<file path="src/rtl/i2c_drain_pkg.sv">
// Shared definitions for the I2C slave-FIFO drain controller: FSM encoding,
// frame header constants and the header byte builder.
package i2c_drain_pkg;

    typedef enum logic [2:0] {
        ST_IDLE = 3'd0,
        ST_HDR0 = 3'd1,
        ST_HDR1 = 3'd2,
        ST_READ = 3'd3,
        ST_WAIT = 3'd4,
        ST_SEND = 3'd5
    } state_t;

    localparam logic [3:0] SYNC_NIBBLE = 4'hA;
    localparam logic       HDR_BYTE0   = 1'b0;
    localparam logic       HDR_BYTE1   = 1'b1;
    localparam logic [6:0] MAX_CNT     = 7'd64;

    // Byte1 carries the full 7-bit count so a full FIFO (64) reads as 8'h40.
    function automatic logic [7:0] hdr_byte(input logic       idx,
                                            input logic [3:0] chan,
                                            input logic [6:0] cnt);
        logic [7:0] b;
        if (idx == HDR_BYTE0) begin
            b = {SYNC_NIBBLE, chan};
        end else begin
            b = {1'b0, cnt};
        end
        return b;
    endfunction

endpackage

</file>
<file path="src/rtl/prio_enc_lsb.sv">
// Lowest-index priority encoder: returns the index and the one-hot of the
// least significant set bit of an N-bit request vector (N <= 16).
module prio_enc_lsb #(
    parameter int N = 12
) (
    input  logic [N-1:0] i_vec,
    output logic [3:0]   o_idx,
    output logic [N-1:0] o_onehot
);

    logic [N-1:0] w_onehot;

    // Isolate the lowest set bit with the two's-complement trick.
    assign w_onehot = i_vec & (~i_vec + N'(1));
    assign o_onehot = w_onehot;

    // Fold the one-hot back into a binary index.
    always_comb begin
        o_idx = 4'd0;
        for (int i = 0; i < N; i++) begin
            o_idx = o_idx | ({4{w_onehot[i]}} & 4'(i));
        end
    end

endmodule

</file>
<file path="src/rtl/i2c_slave_drain.sv">
// Drains one completed message at a time from the shared slave-capture FIFO
// and forwards it as a {sync|chan, count, payload...} byte stream.
module i2c_slave_drain
    import i2c_drain_pkg::*;
#(
    parameter int N = 12
) (
    input  logic         clk,
    input  logic         n_rst,
    input  logic [N-1:0] have_msg_bus,
    input  logic [N-1:0] sstat_bus,
    input  logic [7:0]   len,
    input  logic [7:0]   s_dout,
    output logic [N-1:0] s_rdreq_bus,
    output logic [7:0]   tx_data,
    output logic         tx_valid,
    input  logic         tx_ready,
    output logic         tx_last,
    output logic         busy
);

    state_t       r_state, w_state_nxt;
    logic [6:0]   r_cnt, w_cnt_nxt;
    logic [3:0]   r_chan, w_chan_nxt;
    logic [N-1:0] r_chan_oh, w_chan_oh_nxt;
    logic [7:0]   r_tx_data, w_tx_data_nxt;
    logic         r_tx_valid, w_tx_valid_nxt;
    logic         r_tx_last, w_tx_last_nxt;
    logic [N-1:0] r_rdreq, w_rdreq_nxt;
    logic         r_busy;

    logic [3:0]   w_enc_idx;
    logic [N-1:0] w_enc_oh;
    logic         w_start;
    logic         w_hs;
    logic [6:0]   w_snap_cnt;
    logic         w_len_unused;

    prio_enc_lsb #(.N(N)) u_prio (
        .i_vec    (have_msg_bus),
        .o_idx    (w_enc_idx),
        .o_onehot (w_enc_oh)
    );

    assign w_start      = (|have_msg_bus) & ~(|sstat_bus);
    assign w_hs         = r_tx_valid & tx_ready;
    // An empty fill level with a message pending means the FIFO wrapped full.
    assign w_snap_cnt   = (len[5:0] == 6'd0) ? MAX_CNT : {1'b0, len[5:0]};
    assign w_len_unused = ^len[7:6];

    // Next-state and next-output logic; outputs hold unless a transition updates them.
    always_comb begin
        w_state_nxt    = r_state;
        w_cnt_nxt      = r_cnt;
        w_chan_nxt     = r_chan;
        w_chan_oh_nxt  = r_chan_oh;
        w_tx_data_nxt  = r_tx_data;
        w_tx_valid_nxt = r_tx_valid;
        w_tx_last_nxt  = r_tx_last;
        w_rdreq_nxt    = {N{1'b0}};
        case (r_state)
            ST_IDLE: begin
                if (w_start) begin
                    w_state_nxt    = ST_HDR0;
                    w_cnt_nxt      = w_snap_cnt;
                    w_chan_nxt     = w_enc_idx;
                    w_chan_oh_nxt  = w_enc_oh;
                    w_tx_data_nxt  = hdr_byte(HDR_BYTE0, w_enc_idx, w_snap_cnt);
                    w_tx_valid_nxt = 1'b1;
                    w_tx_last_nxt  = 1'b0;
                end else begin
                    w_tx_valid_nxt = 1'b0;
                    w_tx_last_nxt  = 1'b0;
                end
            end
            ST_HDR0: begin
                if (w_hs) begin
                    w_state_nxt   = ST_HDR1;
                    w_tx_data_nxt = hdr_byte(HDR_BYTE1, r_chan, r_cnt);
                end else begin
                    w_state_nxt   = ST_HDR0;
                end
            end
            ST_HDR1: begin
                if (w_hs) begin
                    w_state_nxt    = ST_READ;
                    w_tx_valid_nxt = 1'b0;
                    w_rdreq_nxt    = r_chan_oh;
                end else begin
                    w_state_nxt    = ST_HDR1;
                end
            end
            ST_READ: begin
                w_state_nxt = ST_WAIT;
            end
            ST_WAIT: begin
                w_state_nxt    = ST_SEND;
                w_tx_data_nxt  = s_dout;
                w_tx_valid_nxt = 1'b1;
                w_tx_last_nxt  = (r_cnt == 7'd1);
            end
            ST_SEND: begin
                if (w_hs) begin
                    w_cnt_nxt      = r_cnt - 7'd1;
                    w_tx_valid_nxt = 1'b0;
                    w_tx_last_nxt  = 1'b0;
                    if (r_cnt != 7'd1) begin
                        w_state_nxt = ST_READ;
                        w_rdreq_nxt = r_chan_oh;
                    end else begin
                        w_state_nxt = ST_IDLE;
                    end
                end else begin
                    w_state_nxt = ST_SEND;
                end
            end
            default: begin
                w_state_nxt    = ST_IDLE;
                w_tx_valid_nxt = 1'b0;
                w_tx_last_nxt  = 1'b0;
            end
        endcase
    end

    // State register.
    always_ff @(posedge clk or negedge n_rst) begin
        if (!n_rst) begin
            r_state <= ST_IDLE;
        end else begin
            r_state <= w_state_nxt;
        end
    end

    // Frame context and registered outputs.
    always_ff @(posedge clk or negedge n_rst) begin
        if (!n_rst) begin
            r_cnt      <= 7'd0;
            r_chan     <= 4'd0;
            r_chan_oh  <= {N{1'b0}};
            r_tx_data  <= 8'd0;
            r_tx_valid <= 1'b0;
            r_tx_last  <= 1'b0;
            r_rdreq    <= {N{1'b0}};
            r_busy     <= 1'b0;
        end else begin
            r_cnt      <= w_cnt_nxt;
            r_chan     <= w_chan_nxt;
            r_chan_oh  <= w_chan_oh_nxt;
            r_tx_data  <= w_tx_data_nxt;
            r_tx_valid <= w_tx_valid_nxt;
            r_tx_last  <= w_tx_last_nxt;
            r_rdreq    <= w_rdreq_nxt;
            r_busy     <= (w_state_nxt != ST_IDLE);
        end
    end

    assign s_rdreq_bus = r_rdreq;
    assign tx_data     = r_tx_data;
    assign tx_valid    = r_tx_valid;
    assign tx_last     = r_tx_last;
    assign busy        = r_busy;

endmodule

</file>
<file path="config.mk">
export PLATFORM = asap7
export DESIGN_NAME = i2c_slave_drain
export DESIGN_NICKNAME = d
export VERILOG_FILES = /design/src/rtl/i2c_drain_pkg.sv /design/src/rtl/prio_enc_lsb.sv /design/src/rtl/i2c_slave_drain.sv
export SDC_FILE = /design/constraint.sdc
export NUM_CORES = 1
export LEC_CHECK = 0
export BUFFER_PORTS_ARGS = -buffer_cell BUFx2_ASAP7_75t_R
export CAP_MARGIN = 20
export CORE_MARGIN = 2.5
export CORE_UTILIZATION = 60
export CORNER = WC
export DETAILED_ROUTE_END_ITERATION = 10
export PLACE_DENSITY = 0.85
export SLEW_MARGIN = 20
export SYNTH_ARGS = -nofsm -noshare
export SYNTH_HDL_FRONTEND = slang
export SYNTH_SLANG_ARGS = --single-unit
</file>
<file path="constraint.sdc">
# times in ps, capacitances in fF
create_clock -name clk -period 820 [get_ports clk]
set_clock_uncertainty 15 [all_clocks]
set_input_delay 164 -clock clk [delete_from_list [all_inputs] [get_ports clk]]
set_output_delay 164 -clock clk [all_outputs]
set_load 3 [all_outputs]
</file>
After elaboration in Yosys (flattened, before gate mapping)
Index checks and enable logic that the tools add are counted.

cells by class
  $add $sub $neg = 2
  equal/unequal tests = 11
  bitwise operators = 17
  reduce and logical (&&, ||, !) cells = 15
  mux-type cells = 21

operator list
  operator                                           count
  two-way mux 12 bit                                 3
  one-hot mux 12 bit (2 select lines)                1
  one-hot mux 8 bit (3 select lines)                 1
  OR reduction 12 bit                                2
  two-way mux 7 bit                                  3
  one-hot mux 3 bit (6 select lines)                 1
  two-way mux 8 bit                                  2
  bitwise OR 4 x 3 -> 4 bit                          4
  bitwise OR 4 bit                                   4
  one-hot mux 7 bit (2 select lines)                 1
  adder 12 x 1 -> 12 bit (second input constant)     1
  AND 12 bit                                         1
  NOT 12 bit                                         1
  == test 7 x 1 -> 1 bit (second input constant)     1
  != test 7 x 1 -> 1 bit (second input constant)     1
  subtractor 7 x 1 -> 7 bit (second input constant)  1
  == test 3 x 2 -> 1 bit (second input constant)     2
  == test 3 bit (second input constant)              2
  logical NOT 6 bit                                  1
  two-way mux 3 bit                                  2
  != test 2 bit (second input constant)              3
  AND reduction 2 bit                                3
  AND reduction 3 bit                                2
  nonzero test 3 bit                                 2
  other kinds (14)                                   21

word-level totals
  logic and storage cells = 74
  flip-flop bits (word level) = 45
  output and inout bits = 23
  input bits = 43

Depth between registers and ports, before layout
Gate-level depths: netlist (run 1).

  depth after elaboration = 15
  mapped depth = 8
  gate-level depth less buffers = 5

Cells and area by module
From an unflattened synthesis (run 1), not the netlist that was laid out.

second synthesis, totals
  cell total of the unflattened synthesis = 278
  area total of the unflattened synthesis = 38.068 um^2

modules (own cells, without submodules)
  module           area an instance (um^2)  sequential area each (um^2)  cells an instance  instances
  i2c_slave_drain  34.730                   17.059                       241                1
  prio_enc_lsb     3.339                    0.000                        37                 1

Worst setup path after synthesis (run 1)
Ideal clock, no wire load.

  kind = input to register
  start point = input port sstat_bus[9]
  end point = register r_cnt[0]
  data arrival time = 495.3 ps
  setup time = 32.5 ps
  path slack = 277.2 ps
  data required time = 772.5 ps
  cell stages on the path = 7
  path buffers = 2
  path through = OR4x1 > OR5x1 > OR3x1 > BUFx6f > NAND2x2 > OA211x2 > BUFx6f

on the way
  longest elaborated chain between the ends = 5

RTL lines
  what                                  RTL line                RTL
  start: declaration                    i2c_slave_drain.sv:11   input logic [N-1:0] sstat_bus,
  OR reduction 12 bit                   i2c_slave_drain.sv:45   assign w_start = (|have_msg_bus) & ~(|sstat_bus);
  NOT 1 bit                             i2c_slave_drain.sv:45
  AND 1 bit                             i2c_slave_drain.sv:45
  != test 2 bit (no source line)        --
  AND reduction 3 bit (no source line)  --
  end signal: assignment                i2c_slave_drain.sv:146  r_cnt <= w_cnt_nxt;
  end: declaration                      i2c_slave_drain.sv:23   logic [6:0] r_cnt, w_cnt_nxt;

No other way between the ends.
A chain may end at the register's enable or synchronous reset.

Final worst setup path (run 1)
  start point = register r_state[2]
  end point = register r_chan_oh[3]

on the way
  longest elaborated chain between the ends = 2

RTL lines
  what                                  RTL line                RTL
  start: declaration                    i2c_slave_drain.sv:22   state_t r_state, w_state_nxt;
  start signal: assignment              i2c_slave_drain.sv:130  r_state <= w_state_nxt;
  logical NOT 3 bit                     --
  AND reduction 2 bit (no source line)  --
  end signal: assignment                i2c_slave_drain.sv:139  r_chan_oh <= {N{1'b0}};
  end signal: assignment                i2c_slave_drain.sv:148  r_chan_oh <= w_chan_oh_nxt;
  end: declaration                      i2c_slave_drain.sv:25   logic [N-1:0] r_chan_oh, w_chan_oh_nxt;

No other way between the ends.

==> flow_summary.json, run 1 <==
{
  "die-area_um2": 169,
  "max_cap_violations": 0,
  "use_m3_pct": 10.7,
  "use_m4_pct": 2.03,
  "cts_root_buf": "BUFx2",
  "grt_use_total_pct": 6.11,
  "rr_startpoint": "r_state[2]",
  "setup-violations-final": 0,
  "p_leak_nw": 516,
  "portBuffers": 63,
  "synth_cell_types": 30,
  "vias": 2945,
  "htreeDepth": 2,
  "status": "finished clean",
  "powerDensity_nw_per_um2": 1560,
  "startpoint_type": "flop",
  "clk_path_buf_depth": 2,
  "syn_avg_cell_area_um2": 0.139,
  "final.min_clock_period_ps": 576,
  "die_h_um": 13.0,
  "cts_sinks": 45,
  "syn2layout_area_growth_pct": 20.6,
  "grt_pass1_wl_mm": 1.35,
  "drc": 0,
  "route.detailed.wl_per_inst_um": 1.93,
  "rsz0062_at_grt": "no",
  "final_cell_area_um2": 46.4,
  "synth_area_um2": 38.4,
  "crit_path_end_kind": "flop",
  "ctsResizeCount": 0,
  "cts_made_buffers": 5,
  "ant_nets": 0,
  "worst_pin_slew_ps": 226,
  "grt_max_degree": 25,
  "grt_util_m2_pct": 14.1,
  "ys_ff_latch": 45,
  "vias_per_cell": 6.75,
  "synth_cells": 277,
  "cts_hold_buf": 0,
  "yosysSeqAreaShare_pct": 44.4,
  "drt_pass1_iterations": 3,
  "hp-start": "tx_data[5]",
  "postLayoutCoreUtil_pct": 77.3,
  "synthMostInstantiatedCell": "DFFASRHQNx1",
  "fp.coreArea_um2": 60.0,
  "hp-class": "reg -> reg",
  "overflow": 0,
  "reg2regPathDepth": 8,
  "hpwl_um": 694,
  "clock.fmax_mhz": 1740,
  "post-place-ws_ps": 180,
  "tritoncts": "done",
  "start_util_pct": 64.1,
  "grt_pass1_vias": 2706,
  "synth_area_leader_cell": "DFFASRHQNx1",
  "critPathMaxFanout": 9,
  "r2r-end": "r_chan_oh[3]",
  "clkLatencyLatePin_ps": 84,
  "r2r_slack_ps": 244,
  "finalMaxSlewViolations": 0,
  "fin_nets": 422,
  "fin_crit_sh_pct": 70.2,
  "synthArstFlopShare_pct": 100,
  "dpl_cell_area_um2": 45.4,
  "totalWireLength_um": 842,
  "hold_end": "tx_data[5]",
  "tns_ps": 0,
  "fin_ws_ps": 244,
  "gp_congestion": 0.538,
  "drive_above_1_share_pct": 30.5,
  "slew-limit-headroom_pct": 29.3,
  "ioPinCount": 66,
  "clk_pin_slew_ps": 65,
  "synthFlopType": "DFFASRHQNx1",
  "grt-busiest-layer": "M2",
  "peakVddDrop_v": 0.000770,
  "synth_top_area_share_pct": 44.4,
  "crit_required_ps": 861,
  "cts_setup_buffers": 0,
  "hold_slack_ps": 66.2,
  "num_rows": 28,
  "yosysWarnings": 1,
  "crit_arrival_ps": 617,
  "diodes": 0,
  "hold_depth": 1,
  "die_w_um": 13.0,
  "hold_viol": 0,
  "drt-initial-drc-count": 165,
  "synthTopCellsByArea": "DFFASRHQNx1, INVx1, AO21x1",
  "synthTopCellsByCount": "DFFASRHQNx1, INVx1, AO21x1",
  "path_class": "reg -> reg"
}
## logic make-up (layout without fill, tap and decap cells)
group,count (synthesis),count (layout),synth area share [%]
other cells,1,45,0.114
simple gates,85,85,21.2
buf+inv,63,122,9.78
compound gates,83,83,24.5
flops,45,45,44.4
## registers in the layout, indices dropped and copies added, names as in the netlist
name and cells:
r_chan_oh 12, s_rdreq_bus 12, tx_data 8, r_cnt 7, r_state 3, busy 1
tx_last 1, tx_valid 1
## power breakdown
| part | internal, W | switching, W |
|---|---|---|
| clock | 0.00000950 | 0.0000170 |
| sequential | 0.0000356 | 0.000000439 |
| combinational | 0.00000384 | 0.00000551 |
| total | 0.0000489 | 0.0000230 |
## metrics by stage
stage,cells,power (W)
global route,436,0.0000749
global placement,425,0.0000469
floorplan,321,0.0000421
CTS,436,0.0000727
detailed placement,428,0.0000470
finish,436,0.0000724
## how the worst max path moves through the flow
stage | endpoint | slack, ps | start | cells after the start
after global routing | tx_data[1] | 225 | r_state[2] | 5
after floorplan | r_cnt[0] | 277 | sstat_bus[9] | 7
after CTS | r_chan_oh[3] | 248 | r_state[2] | 8
final | r_chan_oh[3] | 244 | r_state[2] | 8
after global placement | r_cnt[0] | 169 | sstat_bus[9] | 6
after detailed placement | r_chan_oh[3] | 180 | sstat_bus[9] | 9
## critical path, stage by stage (launching register included)
cell and delay (ps):
DFFASRHQNx1 153, NAND3x1 34, OR5x1 88, OR3x1 52
BUFx4f 39, BUFx6f 35, BUFx6f 31, OR5x1 80
OAI21x1 16
## cell type report
class / count / area, um2
multi-input cells: 168 / 17.6
flip-flops and latches: 45 / 17.1
fillers: 326 / 13.6
repair buffers: 68 / 5.15
inverters: 46 / 2.04
tie cells: 45 / 1.97
well taps: 56 / 1.63
clock buffers: 6 / 0.539
clock inverters: 2 / 0.408
## routing by layer
| layer | routed length, um | up-vias |
|---|---|---|
| M1 | - | 1119 |
| M2 | 301 | 1568 |
| M3 | 365 | 207 |
| M4 | 98 | 51 |
| M5 | 77 | 0 |
| M6 | 0 | 0 |
| M7 | 0 | - |
## placed cells by master, fill, tap and decap left out
master,instances
AND2x2,10
AND3x1,9
AND4x1,5
AO21x1,21
AO221x1,2
AO22x1,6
AOI21x1,11
AOI22x1,12
BUFx2,70
BUFx4f,1
BUFx6f,2
BUFx8,1
CKINVDCx5p33,1
DFFASRHQNx1,45
INVx1,44
INVx2,2
INVx4,1
NAND2x1,5
NAND2x2,1
NAND3x1,1
NOR2x1,18
NOR3x1,2
OA211x2,7
OA21x2,13
OA33x2,2
OAI21x1,9
OR2x2,5
OR3x1,10
OR4x1,13
OR5x1,6
TIEHIx1,45
(Power assumes the default switching activity.)
==> run 2, diff against run 1 <==
--- a/config.mk
+++ b/config.mk
@@ -8,10 +8,10 @@
 export BUFFER_PORTS_ARGS = -buffer_cell BUFx2_ASAP7_75t_R
 export CAP_MARGIN = 20
 export CORE_MARGIN = 2.5
-export CORE_UTILIZATION = 60
+export CORE_UTILIZATION = 50
 export CORNER = WC
 export DETAILED_ROUTE_END_ITERATION = 10
-export PLACE_DENSITY = 0.85
+export PLACE_DENSITY = 0.75
 export SLEW_MARGIN = 20
 export SYNTH_ARGS = -nofsm -noshare
 export SYNTH_HDL_FRONTEND = slang
==> constraint.sdc (replaced) <==
# times in ps, capacitances in fF
create_clock -name clk -period 490 [get_ports clk]
set_clock_uncertainty 15 [all_clocks]
set_input_delay 98 -clock clk [delete_from_list [all_inputs] [get_ports clk]]
set_output_delay 98 -clock clk [all_outputs]
set_load 3 [all_outputs]
==> flow_summary.json, run 2 (same netlist as run 1, synthesis figures left out) <==
{
  "worst_pin_slew_ps": 130,
  "rr_startpoint": "r_state[1]",
  "crit_start": "r_state[1]",
  "totalWireLength_um": 897,
  "setup-violations-final": 0,
  "final.min_clock_period_ps": 470,
  "reg2regPathDepth": 7,
  "die-area_um2": 190,
  "grt_pass1_wl_mm": 1.43,
  "htreeDepth": 2,
  "diodes": 0,
  "p_leak_nw": 552,
  "route.detailed.wl_per_inst_um": 1.95,
  "clkLatencyLatePin_ps": 81,
  "fin_nets": 441,
  "fin_crit_sh_pct": 96.0,
  "crit_path_cell_trace": "BUFx2, INVx1, OR3x2, NOR2x1, OAI21x1, BUFx3, NOR2x1",
  "r2r_slack_ps": 20,
  "cts_sinks": 45,
  "crit_path_max_incr_delay_ps": 106,
  "status": "finished clean",
  "final_cell_mix": "BUFx2, DFFASRHQNx1, TIEHIx1",
  "power_w": 0.000117,
  "crit_path_end_kind": "flop",
  "portBuffers": 63,
  "fp.coreArea_um2": 72.8,
  "grt-busiest-layer": "M2",
  "cts_root_buf": "BUFx2",
  "die_h_um": 13.8,
  "critPathTopFamily": "buffers and inverters",
  "r2r-end": "s_rdreq_bus[11]",
  "gp_congestion": 0.545,
  "fill_cells": 429,
  "syn2layout_area_growth_pct": 24.2,
  "use_m4_pct": 2.18,
  "cp_slowest_cell": "DFFASRHQNx1",
  "start_util_pct": 52.8,
  "peakVddDrop_v": 0.00123,
  "fin_cells": 459,
  "rsz0062_at_grt": "no",
  "vias": 3017,
  "crit_required_ps": 526,
  "cts_made_buffers": 5,
  "crit_arrival_ps": 506,
  "grt_max_degree": 28,
  "grt_use_total_pct": 5.72,
  "tritoncts": "done",
  "drive_above_1_share_pct": 34.3,
  "path_class": "reg -> reg",
  "overflow": 0,
  "finalMaxSlewViolations": 0,
  "clk_pin_slew_ps": 60,
  "final_common_cell": "BUFx2",
  "max_cap_violations": 0,
  "powerDensity_nw_per_um2": 2460,
  "path_buf_inv": 3,
  "die_w_um": 13.8,
  "worst-path-stages": 7,
  "startpoint_type": "flop",
  "drt_pass1_iterations": 4,
  "vias_per_cell": 6.57,
  "slew-limit-headroom_pct": 59.3,
  "drc": 0,
  "hp-class": "in -> async",
  "placed_cells": 453,
  "grt_pass1_vias": 2851,
  "drt-initial-drc-count": 104,
  "ioPinCount": 66,
  "use_m3_pct": 10.7,
  "hold_viol": 0,
  "crit_top_cell": "NOR2x1",
  "clock.fmax_mhz": 2130,
  "endpoint": "s_rdreq_bus[11]",
  "critPathMaxFanout": 12,
  "ant_nets": 0,
  "num_rows": 31,
  "hpwl_um": 741,
  "clk_path_buf_depth": 2,
  "grt_util_m2_pct": 12.0,
  "tns_ps": 0
}
-- run 2: routing by layer --
metal  wire length, um  vias up
M1                   -     1155
M2                 309     1608
M3                 412      196
M4                  90       56
M5                  84        2
M6                   0        0
M7                   0        -
-- run 2: timing repair --
action	in CTS	in global routing
hold buffers	0	0
setup buffers	0	0
endpoints found under the hold margin	0	0
setup endpoints to repair	8	15
gates resized for setup	1	2
-- run 2: worst min path at each step --
| stage | cells after the start | start | to |
|---|---|---|---|
| final | 1 | n_rst | r_chan_oh[2] |
| after detailed placement | 1 | tx_data[3] | tx_data[3] |
| after global placement | 1 | tx_data[1] | tx_data[1] |
| after CTS | 1 | n_rst | r_chan_oh[2] |
| after global routing | 1 | n_rst | r_chan_oh[2] |
| after floorplan | 0 | n_rst | busy |
-- run 2: cell type report --
cell class	instances	area, um2	area share (%)
multi-input cells	168	17.7	37.0
flip-flops and latches	45	17.1	35.7
repair buffers	87	6.63	13.9
inverters	46	2.04	4.27
tie cells	45	1.97	4.12
well taps	62	1.81	3.79
clock buffers	6	0.569	1.19
-- run 2: metrics by stage --
step / cell area (um2) / util [%] / hold slack (ps) / setup slack (ps)
CTS: 47.7 / 65.6 / 6.32 / 6.11
global route: 47.7 / 65.6 / 1.70 / 6.13
detailed placement: 47.1 / 64.7 / 69.1 / -11.4
finish: 47.7 / 65.6 / 5.79 / 19.8
floorplan: 40.4 / - / 54.8 / 13.2
global placement: 47.1 / 64.7 / 68.5 / -8.42
-- run 2: power by group --
part / switching [W] / internal, W / total (W)
clock network: 0.0000249 / 0.0000149 / 0.0000398
registers: 0.000000643 / 0.0000595 / 0.0000603
logic: 0.00000968 / 0.00000713 / 0.0000172
